**config.mk**
```make
export PLATFORM = ihp-sg13g2
export DESIGN_NAME = stream_mux
export DESIGN_NICKNAME = d
export VERILOG_FILES = /design/src/rtl/stream_mux_pkg.sv /design/src/rtl/stream_mux_rr_arbiter.sv /design/src/rtl/stream_mux.sv
export SDC_FILE = /design/constraint.sdc
export NUM_CORES = 1
export LEC_CHECK = 0
export ABC_AREA = 1
export BUFFER_PORTS_ARGS = -buffer_cell sg13g2_buf_2
export CORE_MARGIN = 25
export CORE_UTILIZATION = 51
export CTS_CLUSTER_DIAMETER = 150
export DETAILED_ROUTE_END_ITERATION = 10
export PLACE_DENSITY = 0.95
export SETUP_SLACK_MARGIN = 0.1
export SYNTH_ARGS = -nofsm -noshare
export SYNTH_HDL_FRONTEND = slang
export SYNTH_HIERARCHICAL = 1
export SYNTH_SLANG_ARGS = --single-unit
```
**constraint.sdc**
```tcl
create_clock -name clk -period 3.4 [get_ports clk]
set_clock_uncertainty 0.15 [all_clocks]
set_input_delay 0 -clock clk [delete_from_list [all_inputs] [get_ports clk]]
set_output_delay 0 -clock clk [all_outputs]
set_load 0.05 [all_outputs]
```
**src/rtl/stream_mux_pkg.sv**
```systemverilog
// Shared definitions for the N-channel stream multiplexer: mode encoding,
// channel limits and the rotating-priority pick used by the arbiter.
package stream_mux_pkg;

  typedef enum logic {
    MODE_FIXED = 1'b0,
    MODE_RR    = 1'b1
  } mode_e;

  localparam int unsigned max_ch = 16;
  localparam int unsigned PTR_W  = $clog2(max_ch);

  typedef logic [max_ch-1:0] ch_vec_t;
  typedef logic [PTR_W-1:0]  ch_idx_t;

  // One-hot grant of the first set bit of valid[n-1:0], searching upward from
  // ptr and wrapping modulo n.
  function automatic ch_vec_t rr_pick(input ch_vec_t     valid,
                                      input ch_idx_t     ptr,
                                      input int unsigned n);
    ch_vec_t gnt;
    ch_idx_t idx;
    logic    found;
    gnt   = '0;
    found = 1'b0;
    for (int unsigned off = 0; off < max_ch; off++) begin
      idx = PTR_W'((32'(ptr) + off) % n);
      if (off < n && !found && valid[idx]) begin
        gnt[idx] = 1'b1;
        found    = 1'b1;
      end
    end
    return gnt;
  endfunction

endpackage

```
**src/rtl/stream_mux_rr_arbiter.sv**
```systemverilog
// Combinational round-robin arbiter: one-hot grant plus its binary index.
// The rotating pointer is owned by the instantiating block.
module rr_arbiter
  import stream_mux_pkg::*;
#(
  parameter  int unsigned N_CH  = 3,
  localparam int unsigned SEL_W = $clog2(N_CH)
) (
  input  logic [N_CH-1:0]  req,
  input  logic [SEL_W-1:0] ptr,
  input  logic             en,
  output logic [N_CH-1:0]  gnt,
  output logic [SEL_W-1:0] gnt_idx
);

  always_comb begin
    gnt = '0;
    if (en) begin
      gnt = N_CH'(rr_pick(max_ch'(req), PTR_W'(ptr), N_CH));
    end
  end

  always_comb begin
    gnt_idx = '0;
    for (int unsigned i = 0; i < N_CH; i++) begin
      if (gnt[i]) begin
        gnt_idx = i[SEL_W-1:0];
      end
    end
  end

endmodule

```
**src/rtl/stream_mux.sv**
```systemverilog
// N-channel registered stream multiplexer with fixed-select or round-robin
// channel choice and a single full-throughput output register.
module stream_mux
  import stream_mux_pkg::*;
#(
  parameter  int unsigned DATA_W = 136,
  parameter  int unsigned N_CH   = 3,
  localparam int unsigned SEL_W  = $clog2(N_CH)
) (
  input  logic                   clk,
  input  logic                   rst_n,
  input  logic                   mode,
  input  logic [SEL_W-1:0]       sel,
  input  logic [N_CH-1:0]        in_valid,
  input  logic [N_CH*DATA_W-1:0] in_data,
  output logic [N_CH-1:0]        in_ready,
  output logic                   out_valid,
  output logic [DATA_W-1:0]      out_data,
  output logic [SEL_W-1:0]       out_ch,
  input  logic                   out_ready
);

  logic              rr_mode;
  logic              can_load;
  logic              load;
  logic [SEL_W-1:0]  rr_ptr;
  logic [N_CH-1:0]   fix_gnt;
  logic [N_CH-1:0]   rr_gnt;
  logic [SEL_W-1:0]  rr_idx;
  logic [N_CH-1:0]   grant;
  logic [SEL_W-1:0]  grant_idx;
  logic [DATA_W-1:0] grant_data;

  assign rr_mode  = (mode == MODE_RR);
  assign can_load = !out_valid || out_ready;

  // Fixed-mode decode; an out-of-range sel grants nothing.
  always_comb begin
    fix_gnt = '0;
    if (!rr_mode && 32'(sel) < N_CH) begin
      fix_gnt[sel] = in_valid[sel];
    end
  end

  rr_arbiter #(
    .N_CH (N_CH)
  ) u_rr_arbiter (
    .req     (in_valid),
    .ptr     (rr_ptr),
    .en      (rr_mode),
    .gnt     (rr_gnt),
    .gnt_idx (rr_idx)
  );

  assign grant     = rr_mode ? rr_gnt : fix_gnt;
  assign grant_idx = rr_mode ? rr_idx : sel;

  // rst_n gate keeps every in_ready low while reset is held, even though
  // can_load is high with the register empty.
  assign in_ready = grant & {N_CH{can_load & rst_n}};
  assign load     = |in_ready;

  always_comb begin
    grant_data = '0;
    for (int unsigned i = 0; i < N_CH; i++) begin
      grant_data = grant_data | (in_data[i*DATA_W +: DATA_W] & {DATA_W{grant[i]}});
    end
  end

  always_ff @(posedge clk or negedge rst_n) begin
    if (!rst_n) begin
      out_valid <= 1'b0;
      out_data  <= '0;
      out_ch    <= '0;
      rr_ptr    <= '0;
    end else begin
      if (load) begin
        out_valid <= 1'b1;
        out_data  <= grant_data;
        out_ch    <= grant_idx;
        if (rr_mode) begin
          if (32'(grant_idx) == N_CH - 1) begin
            rr_ptr <= '0;
          end else begin
            rr_ptr <= grant_idx + 1'b1;
          end
        end
      end else if (out_ready) begin
        out_valid <= 1'b0;
      end
    end
  end

endmodule

```
## Word-level counts from Yosys, hierarchy flattened

Cells that the tools add are included.

| storage, ports and cells | value |
|---|---|
| flip-flop bits (word level) | 141 |
| word-level logic and storage cells | 79 |
| input bits | 417 |
| output and inout bits | 142 |

| cells by class | value |
|---|---|
| divide/modulo/power cells | 3 |
| reduce and logical (&&, ||, !) cells | 15 |
| bitwise operators | 10 |
| add/subtract/negate cells | 3 |
| order comparisons | 9 |
| equality and inequality tests | 1 |
| multiplexer cells | 34 |

Operator list:

| operator | number |
|---|---|
| 136-bit AND | 3 |
| 136-bit bitwise OR | 2 |
| 32-bit by 2-bit modulo with 32-bit output (second input constant) | 2 |
| 2-bit by 2-bit modulo with 32-bit output (second input constant) | 1 |
| 3-bit 2-to-1 mux | 8 |
| 4-bit by 5-bit < comparator with 1-bit output (second input constant) | 3 |
| 1-bit 2-to-1 mux | 15 |
| 1-bit binary-select mux with 4-bit select | 3 |
| 1-bit demux with 4-bit select | 3 |
| 4-bit by 1-bit >= comparator with 1-bit output (second input constant) | 3 |
| 1-bit logical AND | 7 |
| 3-bit AND | 2 |
| 2-bit 2-to-1 mux | 3 |
| 3-bit bitwise OR | 2 |
| 1-bit zero test | 4 |
| 2-bit by 1-bit adder with 3-bit output (second input constant) | 1 |
| 2-bit by 2-bit adder with 3-bit output (second input constant) | 1 |
| 2-bit by 3-bit < comparator with 1-bit output (second input constant) | 1 |
| 3-bit OR reduction | 1 |
| 2-bit by 1-bit adder with 2-bit output (second input constant) | 1 |
| 1-bit binary-select mux with 2-bit select | 1 |
| 1-bit demux with 2-bit select | 1 |
| 2-bit equality test (second input constant) | 1 |
| 2-bit by 1-bit >= comparator with 1-bit output (second input constant) | 1 |
| 5 further kinds | 5 |

## Longest topological paths before layout

Gate-level depths: netlist of run 1.

| depth | value |
|---|---|
| depth after elaboration | 18 |
| mapped depth | 18 |
| mapped depth without buffers | 16 |

## Hierarchy

Netlist of run 1, hierarchy kept.

By module, submodules not included:

| module | instances | sequential area each (um2) | area an instance (um2) | cells each |
|---|---|---|---|---|
| stream_mux | 1 | 6907.4 | 16003.0 | 1080 |
| rr_arbiter | 1 | 0.0 | 339.3 | 39 |

## Worst setup path after synthesis of run 1

Ideal clock, no wire load.

| timing path | value |
|---|---|
| path type | reg-to-reg |
| start point | reg rr_ptr[1] |
| end point | reg out_data[20] |
| slack | 1.740 ns |
| library setup time | 0.122 ns |
| stages on the path, launching flop included | 17 |
| arrival time | 1.389 ns |
| required time | 3.128 ns |
| clock period less this slack | 1.660 ns |
| buffers on the path | 3 |
| cell sequence | dfrbpq_1 -> xor2_1 -> nor2b_1 -> nor2_2 -> nand2_2 -> nor3_1 -> nor2_1 -> nor2b_1 -> nand2_1 -> nand2_2 -> nand2_1 -> nand3_1 -> buf_8 -> buf_16 -> buf_16 -> nor2_2 -> a21oi_2 |

| on the way | value |
|---|---|
| longest elaborated chain between the ends | 17 |
| elaborated cells between the ends (all ways) | 50 |
| classes of those cells | add/sub: 2; div: 3; order compare: 6; mux: 23; bitwise: 8; reduce/logical: 8 |

Ends and longest elaborated chain:

| item | line | text |
|---|---|---|
| start: declaration | stream_mux.sv:26 | `logic [SEL_W-1:0] rr_ptr;` |
| start signal: assignment | stream_mux.sv:85 | `rr_ptr <= grant_idx + 1'b1;` |
| branches (longest 11 deep; another with 32-bit by 2-bit modulo with 32-bit output) | - |  |
| 3-bit 2-to-1 mux * | stream_mux_pkg.sv:28 | `if (off < n && !found && valid[idx]) begin` |
| 3-bit 2-to-1 mux * | stream_mux_rr_arbiter.sv:18 | `if (en) begin` |
| net rr_gnt[1] | stream_mux.sv:28 | `logic [N_CH-1:0] rr_gnt;` |
| 3-bit 2-to-1 mux * | stream_mux.sv:55 | `assign grant = rr_mode ? rr_gnt : fix_gnt;` |
| 136-bit AND | stream_mux.sv:66 | `grant_data = grant_data \| (in_data[i*DATA_W +: DATA_W] & {DATA_W{grant[i]}});` |
| 136-bit bitwise OR (2 in series) | stream_mux.sv:66 |  |
| end signal: assignment | stream_mux.sv:79 | `out_data <= grant_data;` |
| end: declaration | stream_mux.sv:18 | `output logic [DATA_W-1:0] out_data,` |

Mark *: on every way through the listed nets, which the timed path passes. The select of a mux whose other input is x is not followed.
A chain may end at the register's enable or synchronous reset.

## Worst setup path after layout of run 1

| timing path | value |
|---|---|
| start point | reg rr_ptr[0] |
| end point | reg rr_ptr[0] |

| on the way | value |
|---|---|
| longest elaborated chain between the ends | 18 |
| elaborated cells between the ends (all ways) | 52 |
| classes of those cells | add/sub: 3; div: 3; order compare: 6; eq/ne: 1; mux: 27; bitwise: 3; reduce/logical: 9 |

Ends and longest elaborated chain:

| item | line | text |
|---|---|---|
| branches (longest 11 deep; another with 32-bit by 2-bit modulo with 32-bit output) | - |  |
| 3-bit 2-to-1 mux * | stream_mux_pkg.sv:28 |  |
| 3-bit 2-to-1 mux * | stream_mux_rr_arbiter.sv:18 |  |
| net rr_gnt[1] | stream_mux.sv:28 |  |
| 1-bit 2-to-1 mux | stream_mux_rr_arbiter.sv:26 | `if (gnt[i]) begin` |
| 2-bit 2-to-1 mux | stream_mux_rr_arbiter.sv:26 |  |
| 2-bit 2-to-1 mux | stream_mux.sv:56 | `assign grant_idx = rr_mode ? rr_idx : sel;` |
| 2-bit by 1-bit adder with 2-bit output or 2-bit equality test (tied branches) | stream_mux.sv:85, stream_mux.sv:82 |  |
| 2-bit 2-to-1 mux | stream_mux.sv:82 | `if (32'(grant_idx) == N_CH - 1) begin` |

Marks and branches as above.

==> metrics, run 1 <==
outcome finished with violations; failing checks fanout limit; cells on worst reg2reg path 21; Synth top area share 0.423; number of synthesized register bits roughly 140; first-pass GRT wire length around 110000 um; crit-path most repeated cell nand2_1; CP Capture Type register; Worst path slowest cell dlygate4sd3_1; Die X roughly 230 um; synthesized area per cell roughly 15 um2; fraction of layout cells with a size suffix above 1 0.400; Max H-tree Level 5; hpwl dp approximately 48000 um; Post-Syn Area between 0.015 and 0.02 mm2; WP buf/inv 7; Tightest Hold Check Type in -> async; CTS tree done; Clock Tree Root buf_8; clock buffer depth 3; Diodes inserted 0; die height ~230 um; top-level I/O count between 500 and 600; full die area roughly 0.052 mm2; R2R setup slack 0.03 ns; Distinct cells, synth 23; number of max-slew violations in the final report 0; Pre-antenna DRT Iters 5; Vias 14100; Detailed Route WL about 84000 um; Routed Antenna Nets 0; Finished Layout Cells around 2100; nets 2491; Layout Area Growth over Synthesis 66.9%; crit-path max FO 8; fillers just under 800; CP Data Required Time 3.50 ns; final setup fails 0; register area share after synthesis 0.423; DP Cell Count between 1500 and 2000; Setup TNS 0 ns; pin count of the biggest net entering global routing 17; critical path, cell by cell inv_1 > nand2_1 > nor2b_1 > nor2_1 > nand2_2 > nand3_1 > nand2_1 > nor2_1 > nor2b_1 > nand2_1 > nand2_2 > nand2_1 > nand3_1 > buf_4 > buf_4 > buf_2 > buf_2 > nand3_1 > dlygate4sd3_1 > nand2_1 > dlygate4sd3_1; Mapped Nets ~1500; endpoints failing hold 0; Pleak 591 nW; Ys Warns 4; Slew HR 0.884; drt wl/cell ~40 um; Cells after Synth approximately 1100; core area about 0.031 mm2; FF-to-FF End rr_ptr[0]; Max IR drop VDD approximately 11 mV; Initial Utilization 0.526; Clock Latency Late Sink 0.37 ns; CTS clk-pin slew, worst paths approximately 0.03 ns; IO buf count ~560; max incr delay on CP slightly above 0.4 ns; clk sinks 141; initial antenna violation count 0; GRT Total Usage 0.195; number of global-route vias before repair 13000; Data arrival, critical path about 3.5 ns; Peak Freq slightly below 300 MHz; Max-cap violations 0; Worst Setup Path Type reg -> reg; CP top delay family buffers and inverters; crit share post-route 0.992; total grt overflow 0; vias per cell approximately 6.8; largest area contributor in the netlist dfrbpq_1; P per Cell Area between 400 and 500 mW/mm2; min Tclk post-route 3.37 ns; top cells by area, synth dfrbpq_1, nand2_1, a21oi_2; startpoint types register; worst slew pin tran between 0.2 and 0.3 ns; # rows 46; num tapcells 0; gpl congestion roughly 0.66; RR Startpoint rr_ptr[0]; max-fanout violation count 1; 1st-iter DRT viols 1691; Residual DRC 0; number of buffers created by CTS between 40 and 50
routing by layer:
metal / track usage / wire [um] / vias to the layer above
Metal2: 0.492 / 36500 / 6583
Metal3: 0.262 / 32100 / 1798
Metal1: - / - / 5644
Metal5: 0 / 449 / -
Metal4: 0.0574 / 15100 / 76
state kept, by name, summed over array words and instances, names as in the netlist:
register,flops
rr_ptr,2
out_ch,2
out_data,136
out_valid,1
Yosys cell counts:
master    count
or2_1         1
nor2_2       72
a21oi_2     126
buf_2        26
buf_1        11
buf_4        11
inv_1        14
nand2b_1      1
buf_16        9
nor3_1        2
a22oi_1       1
nand2_1     430
a21oi_1     151
buf_8        22
dfrbpq_1    141
nand3_1      10
inv_4         1
nand2_2       6
xnor2_1       1
nor2_1       76
nor2b_1       5
a21o_1        1
xor2_1        1
cell usage in the layout (no fill, tap or decap), types with 2 or more instances in the layout:
cell           instances
nand2_2                6
buf_2                576
buf_1                123
a21oi_1              150
dfrbpq_2               2
buf_4                  2
dlygate4sd3_1        282
nand3_1               10
dfrbpq_1             139
nor3_1                 2
nor2_1                76
nor2b_1                5
buf_8                 33
buf_16                16
nor2_2                72
inv_1                 27
a21oi_2              127
nand2_1              430
where the power goes:
group | internal (mW) | switching (mW)
registers | 3.41 | 0.466
clock network | 1.41 | 0.708
logic | 1.76 | 3.39
cell type report:
cell class              instances  area, um2  share of cell area
clock buffers                  49       1500              0.0551
clock inverters                13       70.8             0.00259
inverters                      15       87.1             0.00319
multi-input cells             884       7950               0.291
flip-flops and latches        141       6910               0.253
repair buffers                983      10800               0.394
metrics by stage:
step           hold WS (ns)  cell area (um2)  power, mW   util  setup slack [ns]
2_1_floorplan       -0.0530            16300       6.65      -              1.74
3_3_place_gp         0.0650            21000       7.70  0.678             0.991
3_5_place_dp         0.0739            21000       7.85  0.678             0.802
4_1_cts              0.0280            27200       10.5  0.877             0.145
5_1_grt              0.0945            27300       11.4  0.879           -0.0291
6_report              0.115            27300       11.1  0.879            0.0272
repair_timing:
| action | 4_1_cts | 5_1_grt |
|---|---|---|
| setup buffers | 0 | 2 |
| endpoints found under the setup margin | 0 | 32 |
| endpoints found under the hold margin | 150 | 0 |
| hold buffers | 282 | 0 |
| gates resized for setup | 0 | 12 |
worst register-to-register path, stage delays in order (launching register included):
cell and delay [ns]:
dfrbpq_2 0.23, inv_1 0.11, nand2_1 0.18, nor2b_1 0.13, nor2_1 0.08, nand2_2 0.08, nand3_1 0.09, nand2_1 0.07
nor2_1 0.05, nor2b_1 0.13, nand2_1 0.13, nand2_2 0.14, nand2_1 0.13, nand3_1 0.09, buf_4 0.12, buf_4 0.12
buf_2 0.16, buf_2 0.16, nand3_1 0.09, dlygate4sd3_1 0.41, nand2_1 0.04, dlygate4sd3_1 0.37
worst max path at each step:
| stage | from | endpoint | slack (ns) | depth (start not counted) |
|---|---|---|---|---|
| 2_1_floorplan | rr_ptr[1] | out_data[20] | 1.74 | 16 |
| 3_3_place_gp | rr_ptr[1] | out_data[39] | 0.99 | 19 |
| 3_5_place_dp | rr_ptr[1] | out_data[39] | 0.80 | 20 |
| 4_1_cts | rr_ptr[1] | rr_ptr[0] | 0.15 | 20 |
| 5_1_grt | rr_ptr[0] | out_data[36] | -0.03 | 18 |
| 6_report | rr_ptr[0] | rr_ptr[0] | 0.03 | 21 |
cells by family (layout without fill, tap and decap cells):
group                     count (synthesis)  count (layout)  synth area share
DFF                                     141             141             0.423
and+or+nand+nor                         603             603             0.287
AOI/OAI and AO/OA                       279             279             0.197
xor gates and xnor gates                  2               2           0.00178
buffers and inverters                    94            1060            0.0912
No activity file was read; power rests on OpenSTA's default activity.
==> inputs of run 2 (changes only) <==
==> constraint.sdc (replaced) <==
create_clock -name clk -period 3.4 [get_ports clk]
set_clock_uncertainty 0.15 [all_clocks]
set_input_delay 0.17 -clock clk [delete_from_list [all_inputs] [get_ports clk]]
set_output_delay 0.17 -clock clk [all_outputs]
set_load 0.05 [all_outputs]
==> metrics, run 2 (synthesized netlist as in run 1, its figures left out) <==
outcome finished with violations (unchanged); failing checks fanout limit (unchanged); endpoints failing hold 0 (unchanged); IO buf count 558 (unchanged); Routed Antenna Nets 0 (unchanged); number of max-slew violations in the final report 0 (unchanged); post-CTS setup buffers 0 (unchanged); startpoint types register (unchanged); drt wl/cell 40.0 um (was 40.3 um); CP Capture Type register (unchanged); Die X 229 um (unchanged); Pre-antenna DRT Iters 5 (unchanged); Tightest Hold Check Type reg -> reg (was in -> async); largest register by flop count out_data (unchanged); RSZ-0062 raised after global routing false; CP Data Required Time 3.49 ns (was 3.50 ns); Peak Freq 315 MHz (was 296 MHz); Slew HR 0.823 (was 0.884); max reg flops 136 (unchanged); Initial Utilization 0.526 (unchanged); Clock Tree Root buf_8 (unchanged); Max-cap violations 0 (unchanged); hpwl dp 48500 um (was 47800 um); pin count of the biggest net entering global routing 17 (unchanged); total grt overflow 0 (unchanged); Vias 13900 (was 14100); Setup crit start rr_ptr[0] (unchanged); Max IR drop VDD 10.1 mV (was 10.8 mV); number of global-route vias before repair 12900 (was 13000); gpl congestion 0.658 (was 0.656); DP Cell Count 1739 (unchanged); crit share post-route 0.935 (was 0.992); clk sinks 141 (unchanged); fraction of layout cells with a size suffix above 1 0.397 (was 0.400); Clock Latency Late Sink 0.37 ns (about the same); core area 0.0310 mm2 (unchanged); 1st-iter DRT viols 1785 (was 1691); min Tclk post-route 3.18 ns (was 3.37 ns); P per Cell Area 406 mW/mm2 (was 408 mW/mm2); die height 229 um (unchanged); GRT Total Usage 0.196 (was 0.195); CTS tree done (unchanged); Detailed Route WL 83200 um (was 84100 um); Max H-tree Level 5 (unchanged); nets 2485 (was 2491); first-pass GRT wire length 112000 um (was 111000 um); vias per cell 6.68 (was 6.76); Diodes inserted 0 (unchanged); Pleak 610 nW (was 591 nW); full die area 0.0524 mm2 (unchanged); crit-path max FO 8 (unchanged); Top Registers out_data (136), out_ch (2), rr_ptr (2) (unchanged); fillers 734 (was 793); # rows 46 (unchanged); clock buffer depth 3 (unchanged); Worst Setup Path Type reg -> reg (unchanged); Data arrival, critical path 3.27 ns (was 3.47 ns); Residual DRC 0 (unchanged); number of buffers created by CTS 49 (unchanged); commonest non-fill, non-tap cell in the layout buf_2 (unchanged); commonest non-fill, non-tap cells in the layout buf_2, nand2_1, dlygate4sd3_1 (unchanged); Finished Layout Cells 2079 (was 2085); RR Startpoint rr_ptr[0] (unchanged); Setup TNS 0 ns (unchanged); num tapcells 0 (unchanged); max-fanout violation count 1 (unchanged); final setup fails 0 (unchanged); initial antenna violation count 0 (unchanged); top-level I/O count 559 (unchanged); hold_sp out_data[89]; CTS clk-pin slew, worst paths 0.03 ns (about the same); Layout Area Growth over Synthesis 66.2% (was 66.9%); worst slew pin tran 0.443 ns (was 0.290 ns)
[run 2: timing repair]
item,4_1_cts,5_1_grt
endpoints found under the setup margin,0,17
hold buffers,278,0
endpoints found under the hold margin,144,0
gates resized for setup,0,7
[run 2: through the flow]
step	hold slack (ns)	setup WS, ns	instance area [um2]	total power [mW]	util
after floorplan	0.117	1.74	16300	6.65	-
after global placement	0.143	1.03	21000	7.70	0.678
after detailed placement	0.145	0.848	21000	7.86	0.678
after CTS	0.0965	0.462	27200	10.5	0.875
final	0.161	0.221	27200	11.0	0.875
after global routing	0.147	0.0551	27200	11.3	0.875
[run 2: layer usage]
layer / GRT usage / wire length (um) / vias to the layer above
Metal5: 0 / 225 / -
Metal4: 0.0737 / 14700 / 51
Metal3: 0.253 / 31000 / 1624
Metal2: 0.495 / 37200 / 6570
Metal1: - / - / 5646
[run 2: final timing paths]
kind                            depth (start not counted)            to  slack, ns
max in group asynchronous                               8  out_data[82]       1.23
min in group asynchronous                               2     rr_ptr[1]       0.26
worst max-delay path                                   18  out_data[37]       0.22
worst max register to register                         18  out_data[37]       0.22
worst min-delay path                                    2  out_data[89]       0.16
worst min register to register                          2  out_data[89]       0.16
[run 2: worst max-delay path, cell delays in order, from the launching register on]
cell,delay [ns]
dfrbpq_1,0.26
inv_1,0.11
nand3_1,0.05
nand2_1,0.09
nor2_2,0.13
nand2_2,0.08
nor3_1,0.12
nor2_1,0.08
nor2b_1,0.10
nand2_1,0.09
nand2_2,0.11
buf_2,0.17
buf_1,0.20
buf_1,0.18
buf_1,0.20
buf_1,0.23
a21oi_1,0.15
dlygate4sd3_1,0.45
a21oi_2,0.09
[run 2: power breakdown]
| part | total (mW) | internal, mW | switching, mW |
|---|---|---|---|
| Sequential | 3.85 | 3.41 | 0.445 |
| Combinational | 5.08 | 1.74 | 3.34 |
| Clock | 2.10 | 1.41 | 0.693 |
| Total | 11.0 | 6.56 | 4.47 |
[run 2: area by class of cell]
cell class                 instances  area, um2  area share
multi-input combinational        884       7950       0.292
clock inverter                    13       70.8     0.00260
inverter                          15       87.1     0.00321
timing repair buffer             977      10700       0.392
sequential                       141       6910       0.254
clock buffer                      49       1500      0.0554
==> inputs of run 3 (changes only) <==
Settings changed: SKIP_LAST_GASP set to 1, SYNTH_HIERARCHICAL 1 to not set.
==> metrics, run 3 <==
outcome finished with violations (unchanged); failing checks fanout limit (unchanged); Pre-antenna DRT Iters 5 (unchanged); clock buffer depth 3 (unchanged); Layout Area Growth over Synthesis 68.1% (was 66.2%); register area share after synthesis 0.433 (was 0.423); number of global-route vias before repair 13500 (was 12900); CTS clk-pin slew, worst paths 0.03 ns (about the same); CP Capture Type register (unchanged); pre-CTS setup slack 0.705 ns (was 0.848 ns); Max H-tree Level 5 (unchanged); IO buf count 558 (unchanged); Seq. cell area 0.00691 mm2 (about the same); Clock Tree Root buf_8 (unchanged); number of max-slew violations in the final report 0 (unchanged); R2R setup slack 0.24 ns (was 0.22 ns); Tightest Hold Check Type in -> reg (was reg -> reg); Routed Antenna Nets 0 (unchanged); Diodes inserted 0 (unchanged); full die area 0.0514 mm2 (was 0.0524 mm2); total grt overflow 0 (unchanged); Data arrival, critical path 3.23 ns (was 3.27 ns); clk sinks 141 (unchanged); synthesized area per cell 12.8 um2 (was 14.6 um2); RSZ-0062 raised after global routing true (was false); fraction of layout cells with a size suffix above 1 0.289 (was 0.397); GRT Total Usage 0.200 (was 0.196); core area 0.0306 mm2 (was 0.0310 mm2); gpl congestion 0.662 (was 0.658); Synth top area share 0.433 (was 0.423); CTS tree done (unchanged); Worst Setup Path Type reg -> reg (unchanged); Post-Syn Area 0.0159 mm2 (was 0.0163 mm2); crit share post-route 0.928 (was 0.935); Clock Latency Late Sink 0.37 ns (about the same); pin count of the biggest net entering global routing 17 (unchanged); number of buffers created by CTS 49 (unchanged); GR Util Metal3 0.291 (was 0.253); Cells after Synth 1250 (was 1119); max reg flops 136 (unchanged); commonest non-fill, non-tap cell in the layout buf_2 (unchanged); DP Cell Count 1864 (was 1739); commonest non-fill, non-tap cells in the layout buf_2, nand2_1, dlygate4sd3_1 (unchanged); Residual DRC 0 (unchanged); largest register by flop count out_data (unchanged); multi-input logic area 0.00696 mm2 (was 0.00795 mm2); Slew HR 0.820 (was 0.823); top cells by count, synth nand2_1, inv_1, nand3_1 (was nand2_1, a21oi_1, dfrbpq_1); number of synthesized register bits 141 (unchanged); nets 2605 (was 2485); Distinct cells, synth 20 (was 23); die height 227 um (was 229 um); startpoint types register (unchanged); Detailed Route WL 80600 um (was 83200 um); grt peak-use layer Metal2 (unchanged); CP Data Required Time 3.47 ns (was 3.49 ns); max-fanout violation count 1 (unchanged); Metal4 GRT Util 0.0519 (was 0.0737); first-pass GRT wire length 113000 um (was 112000 um); final setup fails 0 (unchanged); GR Util Metal2 0.483 (was 0.495); drt wl/cell 36.7 um (was 40.0 um); min Tclk post-route 3.16 ns (was 3.18 ns); Ys Warns 1 (was 4); crit-path max FO 8 (unchanged); Layout Utilization 0.875 (about the same); endpoints failing hold 0 (unchanged); Total Power 11.2 mW (was 11.0 mW); vias per cell 6.55 (was 6.68); fillers 724 (was 734); PnR worst setup slack 0.245 ns (was 0.221 ns); Finished Layout Cells 2199 (was 2079); Top Registers out_data (136), out_ch (2), rr_ptr (2) (unchanged); P per Cell Area 417 mW/mm2 (was 406 mW/mm2); Mapped Nets 1667 (was 1536); worst slew pin tran 0.450 ns (was 0.443 ns); # rows 46 (unchanged); hpwl dp 47300 um (was 48500 um); num tapcells 0 (unchanged); Peak Freq 317 MHz (was 315 MHz); Pleak 597 nW (was 610 nW); Max IR drop VDD 7.47 mV (was 10.1 mV); Max-cap violations 0 (unchanged); Setup TNS 0 ns (unchanged); top-level I/O count 559 (unchanged); Initial Utilization 0.520 (was 0.526); 1st-iter DRT viols 1944 (was 1785); largest area contributor in the netlist dfrbpq_1 (unchanged); top cells by area, synth dfrbpq_1, nand2_1, nand3_1 (was dfrbpq_1, nand2_1, a21oi_2); Main synth FF type dfrbpq_1 (unchanged); Die X 227 um (was 229 um); most frequent cell after synthesis nand2_1 (unchanged); initial antenna violation count 0 (unchanged); Vias 14400 (was 13900)
run 3: cell types whose count changed after synthesis, sizes merged, moves of 134 or more:
cell | before | now
nand3 | 10 | 144
o21ai | 0 | 139
nor2 | 148 | 9
nand2 | 436 | 574
a21oi | 277 | 2
inv | 15 | 152
run 3: critical path: stages, from the launching register on:
cell and delay, ns:
dfrbpq_1 0.29, inv_2 0.06, nand2_1 0.06, nor2b_1 0.07
nor2_1 0.11, nand2_2 0.11, nor3_2 0.15, nand2_2 0.10
a22oi_1 0.21, buf_1 0.24, buf_2 0.20, buf_1 0.16
buf_1 0.18, buf_1 0.21, nand2_1 0.11, nand3_1 0.08
dlygate4sd3_1 0.38, nand2_1 0.07, o21ai_1 0.06
run 3: cells by family after synthesis:
family / share of synthesized area
and+or+nand+nor: 0.354
buffers and inverters: 0.130
xor gates and xnor gates: 0.00182
DFF: 0.433
AOI/OAI and AO/OA: 0.0809
run 3: layer usage:
layer | wire length (um) | share of wire
Metal5 | 336 | 0.0042
Metal4 | 12700 | 0.16
Metal3 | 33900 | 0.42
Metal2 | 33700 | 0.42
run 3: layout make-up:
| class | count | share of cell area |
|---|---|---|
| clock inverters | 13 | 0.00264 |
| repair buffers | 966 | 0.393 |
| multi-input cells | 878 | 0.260 |
| inverters | 152 | 0.0310 |
| clock buffers | 49 | 0.0561 |
| flip-flops and latches | 141 | 0.258 |
run 3: path summary, 6_finish.rpt:
check / cells after the start / to / startpoint
setup / recovery: 18 / out_data[106] / rr_ptr[1]
max in group asynchronous: 8 / out_data[21] / rst_n
hold / removal: 5 / out_data[37] / in_data[37]
setup reg to reg: 18 / out_data[106] / rr_ptr[1]
hold reg to reg: 2 / out_data[18] / out_data[18]
min in group asynchronous: 3 / out_data[126] / rst_n
run 3: repair_timing:
action	CTS	global route
setup buffers	0	3
setup endpoints to repair	0	48
resized for setup	0	11
hold endpoints to repair	138	0
hold buffers	270	0
run 3: stage by stage:
step / instance area (um2) / hold slack, ns
global placement: 20800 / 0.134
finish: 26800 / 0.0396
CTS: 26700 / 0.00262
detailed placement: 20800 / 0.139
global route: 26800 / 0.0433
floorplan: 15900 / 0.102
run 3: where the power goes:
| part | internal (mW) | switching, mW |
|---|---|---|
| registers | 3.25 | 0.337 |
| logic | 2.04 | 3.46 |
| clock network | 1.41 | 0.677 |
| total | 6.70 | 4.47 |
